`config.mk`:
```
export PLATFORM = ihp-sg13g2
export DESIGN_NAME = crc32_engine
export DESIGN_NICKNAME = d
export VERILOG_FILES = /design/src/rtl/crc32_pkg.sv /design/src/rtl/crc32_lfsr.sv /design/src/rtl/crc32_engine.sv
export SDC_FILE = /design/constraint.sdc
export NUM_CORES = 1
export LEC_CHECK = 0
export ABC_AREA = 1
export BUFFER_PORTS_ARGS = -buffer_cell sg13g2_buf_2
export CAP_MARGIN = 20
export CORE_MARGIN = 24
export CORE_UTILIZATION = 60
export CTS_CLUSTER_SIZE = 7
export DETAILED_ROUTE_END_ITERATION = 16
export GPL_ROUTABILITY_DRIVEN = 0
export MAX_ROUTING_LAYER = Metal4
export PLACE_DENSITY = 0.95
export SETUP_SLACK_MARGIN = 0.4
export SLEW_MARGIN = 10
export SYNTH_ARGS = -nofsm -noshare
export SYNTH_HDL_FRONTEND = slang
export SYNTH_HIERARCHICAL = 1
export SYNTH_SLANG_ARGS = --single-unit
```
`constraint.sdc`:
```
create_clock -name clk -period 5.7 [get_ports clk]
set_input_delay 0.57 -clock clk [delete_from_list [all_inputs] [get_ports clk]]
set_output_delay 0.57 -clock clk [all_outputs]
set_load 0.05 [all_outputs]
```
`src/rtl/crc32_pkg.sv`:
```
// Shared constants, state encoding and the serial CRC-32 update for the crc32_engine slice.
package crc32_pkg;

   localparam logic [31:0] CRC32_POLY    = 32'h04C11DB7;
   localparam logic [31:0] CRC32_INIT    = 32'hFFFFFFFF;
   localparam logic [31:0] CRC32_RESIDUE = 32'hC704DD7B;

   typedef enum logic [1:0] {
      IDLE,
      CALC,
      APPEND
   } crc32_state_e;

   // Applies data[width-1] downto data[0], MSB-first, non-reflected.
   function automatic logic [31:0] crc32_step(input logic [31:0] crc,
                                              input logic [7:0]  data,
                                              input int          width);
      logic [31:0] c;
      c = crc;
      for (int i = 7; i >= 0; i--) begin
         if (i < width) begin
            c = {c[30:0], 1'b0} ^ ((c[31] ^ data[i]) ? CRC32_POLY : 32'h0);
         end
      end
      return c;
   endfunction

endpackage

```
`src/rtl/crc32_lfsr.sv`:
```
// Combinational DATA_W-bit parallel CRC-32 update built from the unrolled serial step.
module crc32_lfsr
   import crc32_pkg::*;
#(
   parameter int DATA_W = 8
) (
   input  logic [31:0]       crc_cur,
   input  logic [DATA_W-1:0] data,
   output logic [31:0]       crc_upd
);

   logic [7:0] data_ext;

   assign data_ext = 8'(data);
   assign crc_upd  = crc32_step(crc_cur, data_ext, DATA_W);

endmodule

```
`src/rtl/crc32_engine.sv`:
```
// Streaming Ethernet CRC-32 generator/checker over DATA_W-bit beats.
// Define CRC32_CHECK_EN to build check mode (chk_done/chk_ok); otherwise every frame generates.
module crc32_engine
   import crc32_pkg::*;
#(
   parameter int DATA_W = 8
) (
   input  logic              clk,
   input  logic              rst,
   input  logic              mode,
   input  logic [DATA_W-1:0] din,
   input  logic              din_valid,
   output logic              din_ready,
   input  logic              sof,
   input  logic              eof,
   output logic [31:0]       crc,
   output logic [31:0]       crc_next,
   output logic [DATA_W-1:0] fcs_data,
   output logic              fcs_valid,
   input  logic              fcs_ready,
   output logic              chk_done,
   output logic              chk_ok,
   output logic              abort
);

   localparam int N = 32 / DATA_W;
   localparam int CNT_W = $clog2(N);
   localparam logic [CNT_W-1:0] CNT_LAST = CNT_W'(N - 1);

   if (DATA_W != 4 && DATA_W != 8) begin : gen_bad_width
      $error("crc32_engine: DATA_W must be 4 or 8");
   end

   crc32_state_e      state_q, state_d;
   logic [31:0]       crc_q, crc_d, crc_seed, crc_upd, fcs_shift;
   logic [CNT_W-1:0]  cnt_q, cnt_d;
   logic [DATA_W-1:0] fcs_data_q, fcs_data_d, fcs_first;
   logic              fcs_valid_q, fcs_valid_d;
   logic              abort_q, abort_d;
   logic              accept, frame_chk, chk_fire;

   assign din_ready = (state_q != APPEND);
   assign accept    = din_valid & din_ready;
   assign crc_seed  = (accept && sof) ? CRC32_INIT : crc_q;

   crc32_lfsr #(
      .DATA_W (DATA_W)
   ) u_lfsr (
      .crc_cur (crc_seed),
      .data    (din),
      .crc_upd (crc_upd)
   );

   assign fcs_first = ~crc_upd[31 -: DATA_W];
   // crc holds during APPEND, so beat k+1 is just the complemented register shifted up.
   assign fcs_shift = ~crc_q << (DATA_W * (int'(cnt_q) + 1));

   always_comb begin
      state_d     = state_q;
      crc_d       = crc_q;
      cnt_d       = cnt_q;
      fcs_valid_d = fcs_valid_q;
      fcs_data_d  = fcs_data_q;
      abort_d     = 1'b0;
      chk_fire    = 1'b0;
      unique case (state_q)
         IDLE, CALC: begin
            if (accept && (sof || state_q == CALC)) begin
               crc_d   = crc_upd;
               abort_d = sof && (state_q == CALC);
               state_d = CALC;
               if (eof) begin
                  if (frame_chk) begin
                     state_d  = IDLE;
                     chk_fire = 1'b1;
                  end else begin
                     state_d     = APPEND;
                     cnt_d       = '0;
                     fcs_valid_d = 1'b1;
                     fcs_data_d  = fcs_first;
                  end
               end
            end
         end
         APPEND: begin
            if (fcs_valid_q && fcs_ready) begin
               if (cnt_q == CNT_LAST) begin
                  state_d     = IDLE;
                  crc_d       = CRC32_INIT;
                  cnt_d       = '0;
                  fcs_valid_d = 1'b0;
                  fcs_data_d  = '0;
               end else begin
                  cnt_d      = cnt_q + 1'b1;
                  fcs_data_d = fcs_shift[31 -: DATA_W];
               end
            end
         end
         default: state_d = IDLE;
      endcase
   end

   always_ff @(posedge clk or posedge rst) begin
      if (rst) begin
         state_q     <= IDLE;
         crc_q       <= CRC32_INIT;
         cnt_q       <= '0;
         fcs_valid_q <= 1'b0;
         fcs_data_q  <= '0;
         abort_q     <= 1'b0;
      end else begin
         state_q     <= state_d;
         crc_q       <= crc_d;
         cnt_q       <= cnt_d;
         fcs_valid_q <= fcs_valid_d;
         fcs_data_q  <= fcs_data_d;
         abort_q     <= abort_d;
      end
   end

`ifdef CRC32_CHECK_EN
   logic mode_q, chk_done_q, chk_ok_q;

   // A sof beat carries its own mode; later beats use the latched one.
   assign frame_chk = sof ? mode : mode_q;

   always_ff @(posedge clk or posedge rst) begin
      if (rst) begin
         mode_q     <= 1'b0;
         chk_done_q <= 1'b0;
         chk_ok_q   <= 1'b0;
      end else begin
         if (accept && sof) begin
            mode_q <= mode;
         end
         chk_done_q <= chk_fire;
         chk_ok_q   <= chk_fire && (crc_upd == CRC32_RESIDUE);
      end
   end

   assign chk_done = chk_done_q;
   assign chk_ok   = chk_ok_q;
`else
   logic [1:0] unused_chk;

   assign unused_chk = {mode, chk_fire};
   assign frame_chk  = 1'b0;
   assign chk_done   = 1'b0;
   assign chk_ok     = 1'b0;
`endif

   assign crc       = crc_q;
   assign crc_next  = crc_d;
   assign fcs_data  = fcs_data_q;
   assign fcs_valid = fcs_valid_q;
   assign abort     = abort_q;

endmodule

```
Word-level counts from Yosys, hierarchy flattened
Cells that the tools add are included. Widths: inputs -> output; s select.

Bitwise gates (word level): 19. Reduce and logical (&&, ||, !) cells: 11. Shift operators: 1. Add/sub/neg operators: 2. Equal/unequal tests: 8. Mux-type cells: 35.

Operators with widths (count): $xor 32x32->32 (8); $mux 27 (8); $mux 32 (4); $pmux 32 s2 (1); $mux 8 (4); $not 32->32 (1); $shl 32x6->32 (1); $mux 2 (8); $pmux 8 s2 (1); $ne 2x2->1 const B (5); $not 8->8 (1); $pmux 2 s2 (2); $xor 1x1->1 (8); $mux 1 (6); $reduce_and 5->1 (1); $eq 2x2->1 const B (2); $logic_and 1x1->1 (4); $reduce_and 4->1 (1); $add 2x1->3 const B (1); $reduce_and 3->1 (1); $add 2x1->2 const B (1); $eq 2x1->1 const B (1); $logic_not 2->1 (1); $pmux 1 s2 (1); 4 further kinds (4).

Output and inout port bits: 77. Register bits: 46. Logic and storage cells: 82. Bits of input ports: 15.

Logic depth before layout (Yosys ltp)
Gate-level depths: netlist of run 1.

Depth in word-level cells: 32. Gate-level depth with buffers: 19. Mapped depth without buffers: 16.

Hierarchy
The synthesis of run 1 kept the hierarchy.

By module, submodules not included: crc32_engine (seq. area each 2253.5 µm², instances 1, area each 4820.6 µm², cells each 396); crc32_lfsr (seq. area each 0.0 µm², instances 1, area each 1300.9 µm², cells each 110).

Least setup slack after synthesis of run 1
Ideal clock, no wire load.

Path kind: input-to-output. Start: in sof. End: out crc_next[12]. Data required time: 5.130 ns. Data arrival time: 2.171 ns. Path buffers: 2. Stages on the path: 12. Path slack: 2.959 ns. Cells stage by stage: nand3_1 > buf_1 > buf_2 > nand2_1 > xnor2_1 > xnor2_1 > xor2_1 > inv_1 > nand3_1 > nand2_1 > nand2_1 > nand3_1.

Elaborated cells between the ends (all ways): 28. Classes of those cells: mux: 10; bitwise: 15; reduce/logical: 3.

RTL lines: from (decl) (RTL line crc32_engine.sv:14) `input logic sof,`; $logic_and 1x1->1 (RTL line crc32_engine.sv:44) `assign crc_seed = (accept && sof) ? CRC32_INIT : crc_q;`; $mux 32 (RTL line crc32_engine.sv:44); via crc_seed[29] (RTL line crc32_engine.sv:35) `logic [31:0] crc_q, crc_d, crc_seed, crc_upd, fcs_shift;`; $xor 32x32->32 (2 in series) (RTL line crc32_pkg.sv:22) `c = {c[30:0], 1'b0} ^ ((c[31] ^ data[i]) ? CRC32_POLY : 32'h0);`; $xor 1x1->1 (RTL line crc32_pkg.sv:22); $mux 27 (RTL line crc32_pkg.sv:22); $xor 32x32->32 (6 in series) (RTL line crc32_pkg.sv:22); via crc_upd[12] (RTL line crc32_engine.sv:35); $mux 32 (RTL line crc32_engine.sv:68) `if (accept && (sof || state_q == CALC)) begin`; $pmux 32 s2 (RTL line crc32_engine.sv:66) `unique case (state_q)`; to (decl) (RTL line crc32_engine.sv:17) `output logic [31:0] crc_next,`.

The timed path passes the listed nets, and every way through them passes these cells.

Worst setup path after layout of run 1
Start: reg state_q[0]. End: out crc_next[12].

Elaborated cells between the ends (all ways): 34. Classes of those cells: eq/ne: 3; mux: 10; bitwise: 16; reduce/logical: 5.

RTL lines: from (decl) (RTL line crc32_engine.sv:34) `crc32_state_e state_q, state_d;`; from (signal assigned) (RTL line crc32_engine.sv:112) `state_q <= state_d;`; $ne 2x2->1 (RTL line crc32_engine.sv:42) `assign din_ready = (state_q != APPEND);`; $and 1x1->1 (RTL line crc32_engine.sv:43) `assign accept = din_valid & din_ready;`; $logic_and 1x1->1 (RTL line crc32_engine.sv:44); $mux 32 (RTL line crc32_engine.sv:44); via crc_seed[29] (RTL line crc32_engine.sv:35); $xor 32x32->32 (2 in series) (RTL line crc32_pkg.sv:22); $xor 1x1->1 (RTL line crc32_pkg.sv:22); $mux 27 (RTL line crc32_pkg.sv:22); $xor 32x32->32 (6 in series) (RTL line crc32_pkg.sv:22); via crc_upd[12] (RTL line crc32_engine.sv:35); $mux 32 (RTL line crc32_engine.sv:68); $pmux 32 s2 (RTL line crc32_engine.sv:66).

The timed path passes the listed nets, and every way through them passes these cells.

==> results.json, run 1 <==
{
  "metal3_length_um": 6150,
  "grt_pass1_wl_um": 22700,
  "skew_ns": 0.00292,
  "synth_cell_types": 18,
  "grt.overflow.total": 0,
  "ctsRootBufferMaster": "buf_4",
  "drtIter0Drc": 305,
  "cp_data_arrival_time_ns": 2.80,
  "dieHeight_um": 149,
  "first_pass_iters": 5,
  "holdWs_ns": 0.313,
  "antenna_found_initial": 0,
  "relSlewSlack": 0.800,
  "cts_hold_buf": 0,
  "area_delta_synth_final_pct": 16.3,
  "final_layout_size_suffix_gt1_frac": 0.169,
  "synth_compound_area_frac": 0.0201,
  "clk_pin_slew_ns": 0.04,
  "cts_setup_buffers": 0,
  "port_buffers": 88,
  "setup-tns-final_ns": 0,
  "cp-start-kind": "register",
  "fin_crit_ns": 3.37,
  "crit_type": "register to primary output",
  "timing.fmax_mhz": 297,
  "routedLengthmetal2_um": 7390,
  "ios": 92,
  "initial_core_util": 0.618,
  "num_tap_cells": 0,
  "finalSetupViolations": 0,
  "design.die.area_mm2": 0.0222,
  "fanout_violations": 0,
  "die_w_um": 149,
  "slew_viol_final": 0,
  "worstPathMaxFanout": 8,
  "insertion_delay_ns": 0.24,
  "rsz0062_at_grt": "false",
  "cts_tree": "built",
  "core_area_mm2": 0.00991,
  "timing.final.crit_share": 0.591,
  "htree_levels": 3,
  "end_kind": "primary output",
  "grt_max_degree": 9,
  "wl_per_cell_um": 23.9,
  "synthMuxAreaShare": 0,
  "synth_xor_area_frac": 0.159,
  "cts_buffer_depth": 2,
  "netlist_instances": 506,
  "drc_errors": 0,
  "outcome": "complete, no violations",
  "yosysSeqAreaShare": 0.368,
  "finalHoldViolCount": 0,
  "grtUsageTotal": 0.128,
  "synth.avg_cell_area_um2": 12.1,
  "wirelength_um": 14700,
  "via_count": 3532,
  "ant_nets": 0,
  "max_cap_viol_count": 0,
  "crit_required_ns": 5.13,
  "cts.sinks": 46,
  "fin_nets": 630,
  "n_antenna_cell": 0,
  "post_cts_resized": 0,
  "rows": 26,
  "dp_hpwl_um": 12200,
  "yosys.area_share.simple": 0.347,
  "min_path_type": "register to register",
  "numCtsBuffers": 9,
  "synth_comb_area_leader": "simple AND/OR/NAND/NOR gates",
  "ys_seq_elements": 46,
  "tightest_slew_ns": 0.503,
  "wl_metal4_um": 1170,
  "grt_pass1_vias": 3421,
  "synth_area_mm2": 0.00612,
  "viasPerCell": 5.74,
  "yosysWarnings": 4
}
==> layer usage <==
layer	share of wire	vias up	global-route usage
Metal5	0	-	-
Metal4	0.079	0	0.00629
Metal3	0.42	200	0.131
Metal2	0.50	1573	0.245
Metal1	-	1759	-
==> layout make-up <==
type	instances	area, µm²
clock buffer	9	131
sequential	46	2250
clock inverter	2	10.9
tie	2	14.5
inverter	89	490
multi-input combinational	351	3220
fill	491	2790
timing repair buffer	116	1000
==> cell usage in the layout (no fill, tap or decap) <==
cell / n
xor2_1: 14
buf_2: 88
nor3_1: 1
buf_4: 9
nor2_2: 1
nand3_1: 48
dfrbpq_1: 46
o21ai_1: 4
nor2_1: 43
xnor2_1: 53
nor2b_1: 8
inv_1: 88
inv_2: 3
tielo: 2
buf_1: 28
nand2_2: 3
nand2b_1: 17
a22oi_1: 8
nand2_1: 151
==> cell families after synthesis <==
| group | after synthesis |
|---|---|
| DFF | 46 |
| AOI/OAI and AO/OA | 12 |
| and+or+nand+nor | 272 |
| buffers and inverters | 108 |
| xor gates and xnor gates | 67 |
| other | 1 |
==> state kept, by name, indices dropped and copies added (netlist names) <==
signal     cells
fcs_valid      1
state_q        2
cnt_q          2
crc           32
abort          1
fcs_data       8
==> final timing paths <==
path,slack (ns),cells past startpoint,endpoint,startpoint
max,2.33,14,crc_next[12],state_q[0]$_DFFE_PP0P_
min,0.31,2,fcs_valid$_DFFE_PP0P_,fcs_valid$_DFFE_PP0P_
max reg2reg,3.15,14,crc[12]$_DFF_PP1_,state_q[0]$_DFFE_PP0P_
min reg2reg,0.31,2,fcs_valid$_DFFE_PP0P_,fcs_valid$_DFFE_PP0P_
max in group asynchronous,4.32,5,fcs_data[2]$_DFFE_PP0P_,rst
min in group asynchronous,0.66,2,crc[6]$_DFF_PP1_,rst
==> cell usage after synthesis <==
library cell / instances / area, µm²
nor2b_1: 8 / 72.6
nand2_2: 3 / 32.7
a22oi_1: 8 / 86.8
buf_2: 8 / 72.6
nor2_1: 43 / 312
buf_1: 11 / 79.8
inv_2: 3 / 21.8
nor2_2: 1 / 10.9
xor2_1: 14 / 203
tielo: 1 / 7.26
inv_1: 86 / 468
nand3_1: 48 / 435
nand2b_1: 17 / 154
nor3_1: 1 / 9.07
dfrbpq_1: 46 / 2250
xnor2_1: 53 / 769
nand2_1: 151 / 1100
o21ai_1: 4 / 36.3
==> worst max-delay path: stages (launching register included) <==
cell and delay [ns]:
dfrbpq_1 0.20, inv_1 0.07, nand2_1 0.12, nand3_1 0.34
buf_1 0.21, nand2_1 0.07, xnor2_1 0.39, xnor2_1 0.46
xor2_1 0.21, inv_1 0.05, nand3_1 0.05, nand2_1 0.06
nand2_1 0.05, nand3_1 0.10, buf_2 0.17
==> metrics by stage <==
step,instance area [µm²],utilization,setup slack [ns],cells
after floorplan,6130,-,2.96,507
after global placement,6980,0.704,2.47,604
after detailed placement,6980,0.704,2.41,604
after CTS,7120,0.719,2.34,615
after global routing,7120,0.719,2.00,615
final,7120,0.719,2.33,615
Power of run 1 is not shown: default switching activity piles up to over one toggle a cycle in this logic, so the estimate is an artifact.
==> run 2, diff against run 1 <==
- CORE_UTILIZATION: 60 -> 56
- PLACE_DENSITY: 0.95 -> 0.92
- clock period: 5.7 -> 3.1 ns (I/O delays scaled with it)
==> run 2 against run 1 <==
Compared with the run above:
- routed wire length is 15% higher
- non-clock buffer count is 36 higher
- flip-flop and latch count stayed put
- die area is 4.8% higher
- register-to-register slack worse by 2.2 ns
- highest routed layer unchanged
==> results.json, run 2 (same netlist as run 1, synthesis figures left out) <==
{
  "end_kind": "primary output",
  "initial_core_util": 0.576,
  "grt_max_degree": 9,
  "worstHoldStart": "sof",
  "n_antenna_cell": 0,
  "ant_nets": 0,
  "placed_cells": 607,
  "clk_pin_slew_ns": 0.04,
  "drc_errors": 0,
  "fanout_violations": 0,
  "crit-reg2reg-launch": "state_q[0]$_DFFE_PP0P_",
  "cp_data_arrival_time_ns": 2.29,
  "largest_reg_flops": 32,
  "outcome": "complete, no violations",
  "grt_pass1_wl_um": 24000,
  "cts_buffer_depth": 2,
  "final_common_cell": "nand2_1",
  "final_layout_size_suffix_gt1_frac": 0.181,
  "first_pass_iters": 4,
  "layout.cells.most_common_list": "nand2_1 (149), buf_2 (98), inv_1 (88)",
  "rsz0062_at_grt": "false",
  "ios": 92,
  "timing.fmax_mhz": 384,
  "wirelength_um": 16800,
  "crit_required_ns": 2.79,
  "crit_type": "register to primary output",
  "grt.overflow.total": 0,
  "grtUsageTotal": 0.126,
  "finalHoldViolCount": 0,
  "area_delta_synth_final_pct": 21.4,
  "timing.final.crit_share": 0.839,
  "layout.cells.non_filler": 651,
  "cts.sinks": 46,
  "ctsRootBufferMaster": "buf_4",
  "finalSetupViolations": 0,
  "min_path_type": "primary input to register",
  "numCtsBuffers": 9,
  "cts_hold_buf": 0,
  "via_count": 3820,
  "core_area_mm2": 0.0106,
  "fillers": 546,
  "rows": 27,
  "tightest_slew_ns": 0.414,
  "relSlewSlack": 0.835,
  "worstPathMaxFanout": 7,
  "max_cap_viol_count": 0,
  "holdWs_ns": 0.243,
  "dp_hpwl_um": 12600,
  "wl_per_cell_um": 25.9,
  "fin_nets": 666,
  "die_w_um": 153,
  "port_buffers": 88,
  "crit_path_start": "state_q[0]$_DFFE_PP0P_",
  "cts_tree": "built",
  "design.die.area_mm2": 0.0233,
  "drtIter0Drc": 355,
  "grt_pass1_vias": 3549,
  "antenna_found_initial": 0,
  "setup-tns-final_ns": 0,
  "dieHeight_um": 153,
  "slew_viol_final": 0,
  "num_tap_cells": 0,
  "htree_levels": 3,
  "cp-start-kind": "register",
  "insertion_delay_ns": 0.24,
  "viasPerCell": 5.87,
  "fin_crit_ns": 2.60,
  "skew_ns": 0.00978
}
run 2: cell type report:
cell class	count	area [µm²]	share of cell area
timing repair buffer	152	1300	0.176
inverter	89	490	0.0659
multi-input combinational	351	3230	0.434
clock inverter	2	10.9	0.00147
tie	2	14.5	0.00195
clock buffer	9	131	0.0176
sequential	46	2250	0.303
run 2: through the flow:
step | utilization | instance area (µm²) | setup WS (ns)
2_1_floorplan | - | 6130 | 0.694
3_3_place_gp | 0.659 | 7000 | 0.546
3_5_place_dp | 0.659 | 7000 | 0.495
4_1_cts | 0.681 | 7240 | 0.425
5_1_grt | 0.699 | 7430 | 0.323
6_report | 0.699 | 7430 | 0.498
run 2: path summary, 6_finish.rpt:
path,endpoint,slack [ns],cells after the start
max,crc_next[4],0.50,14
max in group asynchronous,crc[22]$_DFF_PP1_,1.98,5
min reg2reg,state_q[0]$_DFFE_PP0P_,0.31,2
min in group asynchronous,crc[9]$_DFF_PP1_,0.36,2
max reg2reg,fcs_data[2]$_DFFE_PP0P_,1.00,15
min,abort$_DFF_PP0_,0.24,3
run 2: worst max-delay path: stages (launching register included):
cell and delay [ns]:
dfrbpq_1 0.19, inv_1 0.08, nand2_2 0.10, nand3_1 0.07, buf_4 0.11, buf_2 0.12, nand2_1 0.14, xnor2_1 0.20
xnor2_1 0.22, buf_1 0.13, xor2_1 0.22, xnor2_1 0.15, nand2_1 0.10, nand3_1 0.08, buf_2 0.16
run 2: per-layer routing:
layer / up-vias / track usage / routed length (µm)
Metal5: - / - / 0
Metal4: 0 / 0.0103 / 2110
Metal3: 297 / 0.136 / 6860
Metal2: 1696 / 0.229 / 7880
Metal1: 1827 / - / -
run 2: what timing repair did:
item / CTS / global route
gates resized for setup: 0 / 4
setup endpoints to repair: 14 / 18
pin swaps: 5 / 11
setup buffers: 12 / 21
Power of run 2 is left out for the same reason.
==> run 3, diff against run 2 <==
- clock period: 3.1 -> 2.7 ns (I/O delays scaled with it)
==> run 3 against run 2 <==
Compared with the run above:
- setup slack got worse by 0.17 ns
- via count increased by 7.8%
- register-to-register slack got worse by 0.65 ns
- first-iteration DRC count increased by 64%
- hold slack got worse by 0.034 ns
- non-clock buffer count increased by 29
- critical endpoint is now crc_next[12]
- core utilization increased by 3.5 points
- global-route usage increased by 0.18 points
- clock skew increased by 0.0022 ns
- routed wire length increased by 9.7%
- clock-buffer cell count unchanged
- die area unchanged
==> results.json, run 3 (same netlist as run 1, synthesis figures left out) <==
{
  "r2r-end": "crc[17]$_DFF_PP1_",
  "ant_nets": 0,
  "cts.sinks": 46,
  "final_layout_size_suffix_gt1_frac": 0.193,
  "setup-tns-final_ns": 0,
  "timing.final.crit_share": 0.877,
  "fin_crit_ns": 2.37,
  "numCtsBuffers": 9,
  "fanout_violations": 0,
  "htree_levels": 3,
  "wl_metal4_um": 2800,
  "finalHoldViolCount": 0,
  "design.die.area_mm2": 0.0233,
  "skew_ns": 0.0120,
  "ff2ff_path_depth": 25,
  "fillers": 480,
  "core_area_mm2": 0.0106,
  "first_pass_iters": 5,
  "crit-reg2reg-launch": "state_q[0]$_DFFE_PP0P_",
  "crit_type": "register to primary output",
  "cts_tree": "built",
  "cp-start-kind": "register",
  "port_buffers": 88,
  "ctsRootBufferMaster": "buf_4",
  "critPathBufInv": 7,
  "dp_hpwl_um": 12400,
  "wl_per_cell_um": 27.2,
  "grt_pass1_vias": 3611,
  "reg2reg_slack_ns": 0.35,
  "rows": 27,
  "wirelength_um": 18500,
  "timing.fmax_mhz": 422,
  "endpoint": "crc_next[12]",
  "relSlewSlack": 0.835,
  "worstHoldStart": "sof",
  "outcome": "complete, no violations",
  "die_w_um": 153,
  "crit_path_start": "state_q[0]$_DFFE_PP0P_",
  "dieHeight_um": 153,
  "cts_hold_buf": 0,
  "final_common_cell": "nand2_1",
  "cp_top_family": "buffers and inverters",
  "metal3_length_um": 7150,
  "antenna_found_initial": 0,
  "clk_pin_slew_ns": 0.04,
  "finalSetupViolations": 0,
  "grt_pass1_wl_um": 24400,
  "routedLengthmetal2_um": 8540,
  "cpMostUsedCell": "nand3_1",
  "min_path_type": "primary input to register",
  "slew_viol_final": 0,
  "fin_nets": 695,
  "largest_reg_flops": 32,
  "crit_path_cell_trace": "inv_4 -> nand2_2 -> nand3_1 -> buf_4 -> buf_8 -> nand2_2 -> xnor2_1 -> buf_2 -> xnor2_1 -> buf_1 -> xor2_1 -> inv_1 -> nand3_1 -> nand2_1 -> nand2_1 -> nand3_1 -> buf_8",
  "critical_path_cell_count": 17,
  "drtIter0Drc": 581,
  "slowest_delay_ns": 0.20,
  "cp_slowest_cell": "dfrbpq_2",
  "num_tap_cells": 0,
  "crit_required_ns": 2.43,
  "drc_errors": 0,
  "top_usage_layer": "Metal2",
  "grt.overflow.total": 0,
  "metal4_usage": 0.0116,
  "end_kind": "primary output",
  "tightest_slew_ns": 0.413,
  "ios": 92,
  "max_cap_viol_count": 0,
  "metal2_usage": 0.247,
  "layout.cells.most_common_list": "nand2_1 (143), buf_2 (90), inv_1 (87)",
  "rsz0062_at_grt": "true",
  "via_count": 4118,
  "area_delta_synth_final_pct": 27.4,
  "viasPerCell": 6.06,
  "n_antenna_cell": 0,
  "cp_data_arrival_time_ns": 2.10,
  "worstPathMaxFanout": 7,
  "metal3_usage": 0.125,
  "cts_buffer_depth": 2,
  "initial_core_util": 0.576,
  "grt_max_degree": 9,
  "grtUsageTotal": 0.128,
  "insertion_delay_ns": 0.24
}
-- run 3: cell count changes in the layout (fill, tap and decap cells not counted), moves of 2 or more --
cell / previous run / this run
nand2_2: 5 / 11
dfrbpq_1: 46 / 44
nand2_1: 149 / 143
buf_4: 10 / 16
dfrbpq_2: 0 / 2
buf_1: 52 / 77
buf_8: 1 / 7
buf_2: 98 / 90
-- run 3: area by class of cell --
type / instances / area, µm² / area share
Multi-Input combinational cell: 351 / 3250 / 0.416
Tie cell: 2 / 14.5 / 0.00186
Clock inverter: 2 / 10.9 / 0.00140
Clock buffer: 9 / 131 / 0.0168
Timing Repair Buffer: 181 / 1640 / 0.211
Sequential cell: 46 / 2260 / 0.289
Inverter: 89 / 495 / 0.0635
-- run 3: metal layers --
layer   up-vias  share of wire
Metal3      401           0.39
Metal2     1836           0.46
Metal4        0           0.15
Metal1     1881              -
Metal5        -              0
-- run 3: tightest hold or removal path, delay by kind of cell --
family | cells | cell delay [ns]
buf+inv | 2 | 0.10
simple gates | 1 | 0.04
-- run 3: metrics by stage --
stage / instances / util / hold WS (ns) / instance area (µm²) / worst slack [ns]
global route: 680 / 0.734 / 0.193 / 7800 / 0.225
CTS: 653 / 0.702 / 0.195 / 7460 / 0.426
finish: 680 / 0.734 / 0.209 / 7800 / 0.333
global placement: 612 / 0.662 / 0.295 / 7040 / 0.370
floorplan: 507 / - / 0.278 / 6150 / 0.416
detailed placement: 612 / 0.662 / 0.302 / 7040 / 0.329
-- run 3: how the worst min path moves through the flow --
stage                                        end  cells past startpoint
after floorplan           state_q[0]$_DFFE_PP0P_                      2
after global placement    state_q[0]$_DFFE_PP0P_                      2
after detailed placement   fcs_valid$_DFFE_PP0P_                      2
after CTS                        abort$_DFF_PP0_                      3
after global routing             abort$_DFF_PP0_                      3
final                            abort$_DFF_PP0_                      3
-- run 3: what timing repair did --
item	in CTS	in global routing
setup buffers	30	27
gates resized for setup	8	28
setup endpoints to repair	23	23
gates cloned	0	0
pin swaps	14	23
Power of run 3 is left out for the same reason.
